[src/rtl/item_memory_loader.sv]
// Streams hypervectors into an item memory: one write per valid/ready handshake,
// sequential addresses from 0, stopping after a latched number of entries.
module item_memory_loader #(
    parameter int AddrWidth = 10,
    parameter int DataWidth = 512
) (
    input  logic                 clk_i,
    input  logic                 rst_i,
    input  logic                 start_i,
    input  logic                 clr_i,
    input  logic [AddrWidth:0]   num_entries_i,
    input  logic [DataWidth-1:0] data_i,
    input  logic                 data_valid_i,
    output logic                 data_ready_o,
    output logic                 mem_wr_en_o,
    output logic [AddrWidth-1:0] mem_wr_addr_o,
    output logic [DataWidth-1:0] mem_wr_data_o,
    output logic                 busy_o,
    output logic                 done_o,
    output logic [AddrWidth:0]   count_o
);

    localparam logic [1:0] IDLE = 2'd0;
    localparam logic [1:0] LOAD = 2'd1;
    localparam logic [1:0] DONE = 2'd2;

    localparam logic [AddrWidth-1:0] ADDR_ONE  = 1;
    localparam logic [AddrWidth:0]   COUNT_ONE = 1;

    logic [1:0]           state_reg, state_next;
    logic [AddrWidth-1:0] addr_reg, addr_next;
    logic [AddrWidth:0]   count_reg, count_next;
    logic [AddrWidth:0]   num_reg, num_next;
    logic                 handshake;

    // clr_i masks ready so an aborting cycle can never produce a write.
    assign data_ready_o  = (state_reg == LOAD) && !clr_i;
    assign handshake     = data_valid_i && data_ready_o;
    assign mem_wr_en_o   = handshake;
    assign mem_wr_addr_o = addr_reg;
    assign mem_wr_data_o = data_i;
    assign busy_o        = (state_reg == LOAD);
    assign done_o        = (state_reg == DONE);
    assign count_o       = count_reg;

    always_comb begin
        state_next = state_reg;
        addr_next  = addr_reg;
        count_next = count_reg;
        num_next   = num_reg;
        if (clr_i) begin
            state_next = IDLE;
            addr_next  = '0;
            count_next = '0;
        end else begin
            case (state_reg)
                IDLE, DONE: begin
                    if (start_i) begin
                        num_next   = num_entries_i;
                        addr_next  = '0;
                        count_next = '0;
                        state_next = (num_entries_i == '0) ? DONE : LOAD;
                    end
                end
                LOAD: begin
                    if (handshake) begin
                        // Address is AddrWidth bits and wraps; count is one bit wider.
                        addr_next  = addr_reg + ADDR_ONE;
                        count_next = count_reg + COUNT_ONE;
                        if (count_reg == num_reg - COUNT_ONE) begin
                            state_next = DONE;
                        end
                    end
                end
                default: begin
                    state_next = IDLE;
                end
            endcase
        end
    end

    always_ff @(posedge clk_i or posedge rst_i) begin
        if (rst_i) begin
            state_reg <= IDLE;
            addr_reg  <= '0;
            count_reg <= '0;
            num_reg   <= '0;
        end else begin
            state_reg <= state_next;
            addr_reg  <= addr_next;
            count_reg <= count_next;
            num_reg   <= num_next;
        end
    end

endmodule
[config.mk]
export PLATFORM = ihp-sg13g2
export DESIGN_NAME = item_memory_loader
export DESIGN_NICKNAME = d
export VERILOG_FILES = /design/src/rtl/item_memory_loader.sv
export SDC_FILE = /design/constraint.sdc
export NUM_CORES = 1
export LEC_CHECK = 0
export ABC_AREA = 1
export BUFFER_PORTS_ARGS = -buffer_cell sg13g2_buf_2
export CAP_MARGIN = 10
export CORE_AREA = 20 20 340 343
export DETAILED_ROUTE_END_ITERATION = 16
export DIE_AREA = 0 0 360 363
export GPL_ROUTABILITY_DRIVEN = 0
export HOLD_SLACK_MARGIN = 0.05
export PLACE_DENSITY_LB_ADDON = 0.1
export SYNTH_ARGS = -nofsm -noshare
export SYNTH_HDL_FRONTEND = slang
export SYNTH_SLANG_ARGS = --single-unit
[constraint.sdc]
create_clock -name clk_i -period 1.7 [get_ports clk_i]
set_input_delay 0.085 -clock clk_i [delete_from_list [all_inputs] [get_ports clk_i]]
set_output_delay 0.085 -clock clk_i [all_outputs]
set_load 0.01 [all_outputs]
# Word-level counts from Yosys, hierarchy flattened
# Index checks and enable logic that the tools add are counted.
# word_totals
reg_bits	34
in_bits	528
word_cells	38
# op_classes
n_addsub	3
n_eq_ne	6
mux	14
bitwise	1
n_reduce_logical	10
# op_table
cell	n
$mux W11	3
$mux W10	3
$pmux W11 S2	1
$pmux W10 S2	1
$add A11 B1 Y11 const B	1
$eq A11 B11 Y1	1
$logic_not A11 Y1	1
$sub A11 B1 Y11 const B	1
$add A10 B1 Y10 const B	1
$mux W2	5
$reduce_and A3 Y1	3
$ne A3 B3 Y1 const B	2
$pmux W2 S2	1
$ne A3 B2 Y1 const B	1
$reduce_bool A3 Y1	1
$eq A2 B1 Y1 const B	1
$eq A2 B2 Y1 const B	1
$logic_and A1 B1 Y1	2
$logic_not A2 Y1	1
$reduce_or A2 Y1	1
$logic_not A1 Y1	1
$not A1 Y1	1

# Logic depth before layout (Yosys ltp)
# Gate-level depths: netlist (run 1).
# logic_depth
depth_word	6
ltp_mapped	16
mapped_depth_nobuf	16

# Worst setup path before layout (run 1)
# OpenSTA, ideal clock, no wires.
# synth_timing
path_type	reg2reg
startpoint	register state_reg[0]
endpoint	register addr_reg[9] (netlist: mem_wr_addr_o[9])
arrival_time_ns	1.171
required_time_ns	1.579
path_slack_ns	0.408
stages_incl_launch_ff	13
path_buffers	0
period_less_slack_ns	1.292
path_cell_list	dfrbpq_1 > nor2_1 > a22oi_1 > and2_1 > nand2_1 > inv_1 > nand2_2 > nor2b_2 > and2_1 > nand2_1 > nor2b_1 > o21ai_1 > nor2_1
# synth_via
elab_chain_cells	5
word_cells_on_any_way	12
classes_between	eq/ne (4); mux (2); reduce/logical (6)
# synth_lines
item	line	source
start: declaration	30	logic [1:0] state_reg, state_next;
start signal: assignment	89	state_reg <= state_next;
$eq A2 B1 Y1	37, 56	
$logic_and A1 B1 Y1	37	assign data_ready_o = (state_reg == LOAD) && !clr_i;
$logic_and A1 B1 Y1	38	assign handshake = data_valid_i && data_ready_o;
$ne A3 B3 Y1 (no source line)	n/a	
$reduce_and A3 Y1 (no source line)	n/a	
end signal: assignment	90	addr_reg <= addr_next;
end: declaration	31	logic [AddrWidth-1:0] addr_reg, addr_next;
# Parallel ways exist; a longest one is shown, timed or not.
# A chain may end at the register's enable or synchronous reset.

# Worst setup path in the final report (run 1)
# layout_timing
startpoint	register num_reg[1]
endpoint	register state_reg[0]
# layout_via
elab_chain_cells	4
# layout_lines
item	line	source
start: declaration	33	logic [AddrWidth:0] num_reg, num_next;
start signal: assignment	92	num_reg <= num_next;
$sub A11 B1 Y11	70	if (count_reg == num_reg - COUNT_ONE) begin
$eq A11 B11 Y1	70	
$ne A3 B2 Y1 (no source line)	n/a	
$reduce_and A3 Y1 (no source line)	n/a	
# No other way between the ends.

==> results of run 1 <==
## worst max-delay path: cells and delay by family (launching register included)
kind | cells | cell delay (ns)
flops | 1 | 0.18
xor+xnor | 1 | 0.09
simple gates | 12 | 0.91
buf+inv | 2 | 0.19
## cells in the final DEF, fill, tap and decap left out, types with 2 or more instances in the layout
cell type / synthesis / routed
nand2_1: 52 / 52
buf_2: 1 / 44
nor3_1: 20 / 20
buf_16: 0 / 9
inv_1: 39 / 45
nor2b_2: 2 / 2
nor2_2: 3 / 5
nand3_1: 12 / 12
a21oi_1: 6 / 6
nor2b_1: 4 / 4
nand4_1: 4 / 4
and2_1: 3 / 2
buf_4: 0 / 2
xnor2_1: 6 / 6
o21ai_1: 8 / 8
dfrbpq_1: 34 / 34
nand2_2: 6 / 6
buf_1: 514 / 19
nor2_1: 36 / 34
nor3_2: 4 / 4
## power breakdown
group,total (mW),switching [mW],internal [mW]
combinational,0.701,0.422,0.279
sequential,1.43,0.104,1.32
clock,1.10,0.312,0.778
total,3.23,0.838,2.38
## path summary, 6_finish.rpt
path | to | slack (ns) | from | cells past startpoint
worst max register to register | state_reg[0] | 0.21 | num_reg[1] | 15
worst max-delay path | state_reg[0] | 0.21 | num_reg[1] | 15
min in group asynchronous | state_reg[0] | 0.33 | rst_i | 2
max in group asynchronous | count_o[6] | 1.05 | rst_i | 4
worst min-delay path | num_reg[8] | 0.11 | num_entries_i[8] | 3
worst min register to register | num_reg[7] | 0.33 | num_reg[7] | 2
## logic make-up after synthesis
family / share of synthesized area
flip-flops: 0.2326
XOR/XNOR: 0.01419
multiplexers: 0.002534
AND/OR/NAND/NOR: 0.1763
buffers and inverters: 0.5533
AO/OA/AOI/OAI: 0.02102
## layout make-up
cell class / count / share of cell area
flip-flops and latches: 34 / 0.3753
multi-input cells: 173 / 0.3475
repair buffers: 65 / 0.1276
clock buffers: 9 / 0.09199
inverters: 40 / 0.05029
clock inverters: 6 / 0.007359
## timing repair
action                     4_1_cts  5_1_grt
setup endpoints to repair        0        3
setup buffers                    0        2
gates resized for setup          0        5
## routing by layer
layer | GRT usage | wire, um | part of all wire
Metal2 | 0.04091 | 9365 | 0.34
Metal3 | 0.04530 | 13360 | 0.48
Metal4 | 0.02058 | 4482 | 0.16
Metal5 | 0.002118 | 613 | 0.022
## stage by stage
stage                     hold slack, ns     util  instance area, um^2  instances   TNS [ns]
after floorplan                   0.1991        -                 7161        762          0
after global placement            0.1700  0.03897                 3955        310          0
after detailed placement          0.1700  0.03897                 3955        310          0
after CTS                        0.09005  0.04331                 4396        325          0
after global routing              0.1062  0.04372                 4438        327  -0.002469
final                             0.1124  0.04372                 4438        327          0
==> impl_metrics.env, run 1 <==
export IMPL_syn_area_um2=7161
export IMPL_synthTopCellsByCount="buf_1, nand2_1, inv_1"
export IMPL_status="completed"
export IMPL_crit_top_cell="nand2_1"
export IMPL_antenna_left=0
export IMPL_crit_type="flop to flop"
export IMPL_hold_violations=0
export IMPL_cts_tree="built"
export IMPL_antenna_cells=0
export IMPL_end_kind="flop"
export IMPL_fin_ws_ns=0.2085
export IMPL_max_cap_violations=0
export IMPL_yosys_area_top_type="buf_1"
export IMPL_overflow=0
export IMPL_max_slew_margin_rel=0.9005
export IMPL_max_stage_delay_ns=0.18
export IMPL_max_slew_worst_pin_slew_ns=0.2494
export IMPL_n_fill_cell=7924
export IMPL_wirelength_mm=27.83
export IMPL_syn_num_nets=1290
export IMPL_vdd_drop_max_mv=3.663
export IMPL_power_density_nw_per_um2=726.9
export IMPL_cp_required_ns=1.74
export IMPL_first_iter_violations=65
export IMPL_crit_path_max_fanout=4
export IMPL_fin_nets=851
export IMPL_min_path_type="primary input to flop"
export IMPL_setup_viol=0
export IMPL_avgSynthCellArea_um2=9.398
export IMPL_drv_fanout=0
export IMPL_vias=2468
export IMPL_start_util=0.07055
export IMPL_synth_most_common_cell="buf_1"
export IMPL_grt_usage=0.02690
export IMPL_antenna_found_initial=0
export IMPL_hpwl_mm=23.59
export IMPL_rows=84
export IMPL_min_period_ns=1.491
export IMPL_die_h_um=363
export IMPL_worstSetupStartpointType="flop"
export IMPL_coreArea_um2=101500
export IMPL_seq_area_frac_synth=0.2326
export IMPL_tap_cells=0
export IMPL_cp_data_arrival_time_ns=1.54
export IMPL_die_w_um=360
export IMPL_regArea_um2=1666
export IMPL_drive_gt1_frac=0.2263
export IMPL_clockBufferDepth=2
export IMPL_clk_latency_ns=0.16
export IMPL_ys_ff_latch=34
export IMPL_slew_violations=0
export IMPL_multiInputGateArea_um2=1542
export IMPL_cp_cell_sequence="nor2_2 > buf_2 > nand3_1 > nor2_2 > nand3_1 > nand2_1 > xnor2_1 > nand2_1 > nor2_1 > nand3_1 > buf_2 > nand2_2 > nand2_2 > nand2_1 > nand2_1"
export IMPL_cts_reportedPaths_clkPinSlew_ns=0.02
export IMPL_fmax_mhz=670.5
export IMPL_drt_vias_per_instance=7.547
export IMPL_fin_worst_skew_ns=0.001194
export IMPL_h_tree_depth=3
export IMPL_p_total_mw=3.226
export IMPL_synth_area_leaders="buf_1, dfrbpq_1, nand2_1"
export IMPL_dr_pass1_iters=4
export IMPL_grt_pass1_vias=2788
export IMPL_synth_top_area_frac=0.5209
export IMPL_grt_pass1_wl_mm=34.64
export IMPL_post_route_drc_count=0
export IMPL_cts_root_buf="buf_16"
export IMPL_hold_buffers=0
export IMPL_post_place_ws_ns=0.1014
export IMPL_grt_max_degree=9
export IMPL_detail_route_wl_per_cell_um=85.09
export IMPL_crit_slowest_cell="dfrbpq_1"
export IMPL_synth_cell_types=26
export IMPL_ios=1065
export IMPL_synth_warnings=1
export IMPL_area_delta_synth_final_pct=-38.03
export IMPL_ys_flop_type="dfrbpq_1"
export IMPL_synthCells=762
export IMPL_cts_sinks=34
export IMPL_fin_crit_sh=0.8773
export IMPL_die_area_um2=130700
export IMPL_cts_buffers=9
export IMPL_port_buffers=40
export IMPL_p_leak_nw=6053
Power figures use the tool's default switching activity.
==> run 2: changes to the inputs <==
--- a/config.mk
+++ b/config.mk
@@ -9,10 +9,11 @@
 export BUFFER_PORTS_ARGS = -buffer_cell sg13g2_buf_2
 export CAP_MARGIN = 10
 export CORE_AREA = 20 20 340 343
+export CTS_BUF_LIST = sg13g2_buf_8
 export DETAILED_ROUTE_END_ITERATION = 16
 export DIE_AREA = 0 0 360 363
 export GPL_ROUTABILITY_DRIVEN = 0
-export HOLD_SLACK_MARGIN = 0.05
+export HOLD_SLACK_MARGIN = 0.08
 export PLACE_DENSITY_LB_ADDON = 0.1
 export SYNTH_ARGS = -nofsm -noshare
 export SYNTH_HDL_FRONTEND = slang
==> run 2 against run 1 <==
Net effect:
- sequential share of layout area up 1.8 points
- hold slack about the same
- maximum frequency down 0.17%
- global-route usage about the same
- combinational power down 0.7%
- worst setup slack worse by 0.0026 ns
- highest routed layer unchanged
- critical path type unchanged
- power down 14%
==> impl_metrics.env, run 2 (synthesis gave the netlist of run 1 again) <==
export IMPL_clk_latency_ns=0.17
export IMPL_antenna_left=0
export IMPL_slew_violations=0
export IMPL_rrSetupSlack_ns=0.21
export IMPL_grt_usage=0.02692
export IMPL_finalSetupTns_ns=0
export IMPL_layout_commonest_cell="nand2_1"
export IMPL_coreArea_um2=101500
export IMPL_cts_tree="built"
export IMPL_multiInputGateArea_um2=1539
export IMPL_die_h_um=363
export IMPL_rows=84
export IMPL_cts_reportedPaths_clkPinSlew_ns=0.03
export IMPL_clockBufferDepth=2
export IMPL_n_fill_cell=7934
export IMPL_drv_fanout=0
export IMPL_overflow=0
export IMPL_grt_max_degree=9
export IMPL_crit_path_max_fanout=4
export IMPL_port_buffers=40
export IMPL_antenna_cells=0
export IMPL_vdd_drop_max_mv=2.329
export IMPL_crit_type="flop to flop"
export IMPL_p_total_mw=2.783
export IMPL_final_cell_mix="nand2_1, inv_1, buf_2, nor2_1, dfrbpq_1"
export IMPL_dr_pass1_iters=4
export IMPL_tap_cells=0
export IMPL_post_route_util=0.04177
export IMPL_power_density_nw_per_um2=656.3
export IMPL_h_tree_depth=3
export IMPL_first_iter_violations=71
export IMPL_die_area_um2=130700
export IMPL_area_delta_synth_final_pct=-40.79
export IMPL_grt_pass1_wl_mm=34.64
export IMPL_drt_vias_per_instance=7.572
export IMPL_fin_worst_skew_ns=0.001950
export IMPL_fmax_mhz=669.3
export IMPL_fin_nets=851
export IMPL_p_leak_nw=6061
export IMPL_hold_slack_ns=0.1120
export IMPL_vias=2476
export IMPL_max_cap_violations=0
export IMPL_end_kind="flop"
export IMPL_grt_setup_unrepaired="yes"
export IMPL_setup_viol=0
export IMPL_cts_root_buf="buf_8"
export IMPL_cts_sinks=34
export IMPL_ios=1065
export IMPL_max_slew_worst_pin_slew_ns=0.2495
export IMPL_drive_gt1_frac=0.2202
export IMPL_start_util=0.07055
export IMPL_fin_crit_sh=0.8788
export IMPL_timing_rr_end="state_reg[0]"
export IMPL_post_route_drc_count=0
export IMPL_wirelength_mm=27.81
export IMPL_worstSetupStartpointType="flop"
export IMPL_crit_end="state_reg[0]"
export IMPL_detail_route_wl_per_cell_um=85.06
export IMPL_hpwl_mm=23.59
export IMPL_status="completed"
export IMPL_r2r_cells=15
export IMPL_startpoint="num_reg[1]"
export IMPL_max_slew_margin_rel=0.9005
export IMPL_min_period_ns=1.494
export IMPL_r2r_start="num_reg[1]"
export IMPL_cp_data_arrival_time_ns=1.55
export IMPL_cp_required_ns=1.76
export IMPL_hold_start="num_entries_i[9]"
export IMPL_grt_pass1_vias=2795
export IMPL_min_path_type="primary input to flop"
export IMPL_hold_violations=0
export IMPL_cts_buffers=9
export IMPL_antenna_found_initial=0
export IMPL_die_w_um=360
export IMPL_regArea_um2=1666
[run 2: cell count changes in the layout (fill, tap and decap cells not counted)]
cell / change
buf_16: -9
buf_4: -1
buf_8: +9
dlygate4sd3_1: +1
nor2_1: +1
nor2_2: -1
[run 2: per-stage QoR]
stage | std cells | area [um^2] | worst slack [ns]
floorplan | 762 | 7161 | 0.4080
global placement | 310 | 3955 | 0.09493
detailed placement | 310 | 3955 | 0.1014
CTS | 326 | 4217 | 0.08686
global route | 327 | 4240 | -0.03878
finish | 327 | 4240 | 0.2060
[run 2: worst min path at each step]
stage	to	slack, ns	cells past startpoint
6_report	num_reg[9]	0.11	3
4_1_cts	num_reg[9]	0.09	3
3_5_place_dp	mem_wr_data_o[101]	0.17	0
2_1_floorplan	num_reg[0]	0.20	2
3_3_place_gp	mem_wr_data_o[101]	0.17	0
5_1_grt	num_reg[10]	0.09	2
[run 2: per-layer routing]
metal / global-route usage / wire length, um / vias up
Metal5: 0.002118 / 610 / -
Metal3: 0.04535 / 13370 / 310
Metal1: - / - / 969
Metal2: 0.04091 / 9349 / 1181
Metal4: 0.02058 / 4484 / 16
[run 2: cell type report]
| type | instances | share of cell area |
|---|---|---|
| clock inverters | 6 | 0.007702 |
| clock buffers | 9 | 0.05006 |
| multi-input cells | 173 | 0.3629 |
| repair buffers | 65 | 0.1339 |
| flip-flops and latches | 34 | 0.3928 |
| inverters | 40 | 0.05263 |
[run 2: what timing repair did]
item | 4_1_cts | 5_1_grt
hold endpoints to repair | 1 | 0
setup buffers | 0 | 1
setup endpoints to repair | 0 | 3
resized for setup | 0 | 4
hold buffers | 1 | 0
[run 2: worst max-delay path, stage by stage (launching register included)]
cell and delay (ns):
dfrbpq_1 0.19, nor2_2 0.07, buf_2 0.09, nand3_1 0.17
nor2_2 0.09, nand3_1 0.11, nand2_1 0.07, xnor2_1 0.09
nand2_1 0.07, nor2_1 0.06, nand3_1 0.08, buf_2 0.10
nand2_2 0.05, nand2_2 0.05, nand2_1 0.04, nand2_1 0.05
[run 2: power by group]
group	internal, mW	switching (mW)
registers	1.32	0.103
logic	0.276	0.420
clock network	0.399	0.256
==> run 3: changes to the inputs <==
==> constraint.sdc (replaced) <==
create_clock -name clk_i -period 1.6 [get_ports clk_i]
set_input_delay 0.08 -clock clk_i [delete_from_list [all_inputs] [get_ports clk_i]]
set_output_delay 0.08 -clock clk_i [all_outputs]
set_load 0.01 [all_outputs]
==> run 3 against run 2 <==
Net effect:
- hold slack worse by 0.015 ns
- maximum frequency up 0.97%
- count of clock-buffer cells in the layout unchanged
- clock skew up 0.0019 ns
- critical path type unchanged
- final area up 2.1%
- wire length up 0.63%
- flip-flop and latch count unchanged
- utilization up 0.089 points
- critical path depth unchanged
- largest cell class unchanged
==> impl_metrics.env, run 3 (synthesis gave the netlist of run 1 again) <==
export IMPL_status="completed"
export IMPL_layout_commonest_cell="nand2_1"
export IMPL_cp_cell_sequence="nor2_2 > nand4_1 > buf_4 > nor3_2 > nand3_1 > buf_4 > nand3_1 > nand2_1 > nor2_2 > nand3_1 > buf_4 > nand2_2 > nand2_2 > nand2_1 > nand2_1"
export IMPL_dr_pass1_iters=4
export IMPL_fmax_mhz=675.8
export IMPL_die_w_um=360
export IMPL_antenna_left=0
export IMPL_grt_pass1_wl_mm=35.11
export IMPL_power_density_nw_per_um2=692.8
export IMPL_drt_vias_per_instance=7.533
export IMPL_min_path_type="primary input to flop"
export IMPL_die_area_um2=130700
export IMPL_vdd_drop_max_mv=1.510
export IMPL_worstSetupStartpointType="flop"
export IMPL_fin_crit_sh=0.9248
export IMPL_p_seq_frac=0.501
export IMPL_max_slew_worst_pin_slew_ns=0.2712
export IMPL_antenna_found_initial=0
export IMPL_hold_violations=0
export IMPL_coreArea_um2=101500
export IMPL_timing_rr_end="state_reg[0]"
export IMPL_max_stage_delay_ns=0.18
export IMPL_fin_ws_ns=0.1203
export IMPL_rows=84
export IMPL_clk_latency_ns=0.18
export IMPL_cp_data_arrival_time_ns=1.55
export IMPL_grt_usage=0.02739
export IMPL_rrSetupSlack_ns=0.12
export IMPL_fin_worst_skew_ns=0.003898
export IMPL_cts_root_buf="buf_8"
export IMPL_grt_max_degree=9
export IMPL_port_buffers=40
export IMPL_combPwrFrac=0.260
export IMPL_h_tree_depth=3
export IMPL_post_place_ws_ns=0.05224
export IMPL_place_area_um2=4001
export IMPL_startpoint="num_reg[1]"
export IMPL_design_area_um2=4331
export IMPL_cts_reportedPaths_clkPinSlew_ns=0.03
export IMPL_grt_metal3_usage=0.04637
export IMPL_post_route_util=0.04267
export IMPL_worstHoldEndpoint="num_reg[9]"
export IMPL_fin_nets=858
export IMPL_pwr_share_clk=0.239
export IMPL_cts_tree="built"
export IMPL_crit_type="flop to flop"
export IMPL_n_fill_cell=7953
export IMPL_drv_fanout=0
export IMPL_p_switching_mw=0.8545
export IMPL_tap_cells=0
export IMPL_p_int_mw=2.140
export IMPL_clockBufferDepth=2
export IMPL_min_period_ns=1.480
export IMPL_max_slew_margin_rel=0.8918
export IMPL_use_metal2=0.04178
export IMPL_setup_viol=0
export IMPL_hold_start="num_entries_i[9]"
export IMPL_cts_sinks=34
export IMPL_grt_pass1_vias=2867
export IMPL_post_route_drc_count=0
export IMPL_hold_depth=3
export IMPL_crit_path_max_fanout=4
export IMPL_drive_gt1_frac=0.2395
export IMPL_max_cap_violations=0
export IMPL_antenna_cells=0
export IMPL_area_delta_synth_final_pct=-39.52
export IMPL_p_total_mw=3.000
export IMPL_r2r_cells=15
export IMPL_hpwl_mm=23.69
export IMPL_vias=2516
export IMPL_detail_route_wl_per_cell_um=83.80
export IMPL_busiest_layer="Metal3"
export IMPL_end_kind="flop"
export IMPL_grt_setup_unrepaired="yes"
export IMPL_p_leak_nw=6054
export IMPL_final_cell_mix="nand2_1, inv_1, buf_2, nor2_1, dfrbpq_1"
export IMPL_finalSetupTns_ns=0
export IMPL_cp_required_ns=1.67
export IMPL_start_util=0.07055
export IMPL_ios=1065
export IMPL_use_metal4=0.02068
export IMPL_power_share_switching=0.2848
export IMPL_first_iter_violations=79
export IMPL_slew_violations=0
export IMPL_wirelength_mm=27.99
export IMPL_crit_slowest_cell="dfrbpq_2"
export IMPL_overflow=0
export IMPL_die_h_um=363
export IMPL_r2r_start="num_reg[1]"
export IMPL_cts_buffers=9
run 3: cell types whose count changed in the layout (fill, tap and decap cells not counted), sizes merged:
cell / delta
buf: +7
run 3: final cells by class:
| cell class | instances | area (um^2) | share of cell area |
|---|---|---|---|
| Sequential cell | 34 | 1667 | 0.3850 |
| Multi-Input combinational cell | 173 | 1562 | 0.3607 |
| Timing Repair Buffer | 72 | 633.2 | 0.1462 |
| Inverter | 40 | 223.2 | 0.05153 |
| Clock buffer | 9 | 212.3 | 0.04902 |
| Clock inverter | 6 | 32.66 | 0.007541 |
run 3: per-layer routing:
metal / vias up / routed length, um / part of all wire
Metal5: - / 578 / 0.021
Metal4: 16 / 4518 / 0.16
Metal3: 312 / 13470 / 0.48
Metal2: 1206 / 9421 / 0.34
Metal1: 982 / - / -
run 3: what timing repair did:
action | in CTS | in global routing
hold buffers | 1 | 0
endpoints found under the setup margin | 0 | 4
gates resized for setup | 0 | 8
setup buffers | 0 | 4
endpoints found under the hold margin | 1 | 0
run 3: power by group through the flow:
stage / combinational [mW] / clock [mW] / sequential [mW]
floorplan: 0.879 / 0 / 1.51
global placement: 0.821 / 0 / 1.53
detailed placement: 0.801 / 0 / 1.52
CTS: 0.803 / 0.750 / 1.51
global route: 0.929 / 0.790 / 1.53
finish: 0.780 / 0.718 / 1.50
run 3: through the flow:
stage          std cells  hold slack [ns]
2_1_floorplan        762           0.1941
4_1_cts              330          0.08197
5_1_grt              334          0.08404
3_3_place_gp         314           0.1600
3_5_place_dp         314           0.1600
6_report             334          0.09704
run 3: how the worst max path moves through the flow:
stage,cells after the start,slack (ns),endpoint
after floorplan,12,0.31,mem_wr_addr_o[9]
after global placement,14,0.04,state_reg[0]
after detailed placement,14,0.05,state_reg[1]
after CTS,14,0.05,state_reg[0]
after global routing,15,-0.04,state_reg[0]
final,15,0.12,state_reg[0]
run 3: critical path: cells and delay by family, from the launching register on:
family	cells	cell delay [ns]
and+or+nand+nor	12	0.85
DFF	1	0.18
buffers and inverters	3	0.31
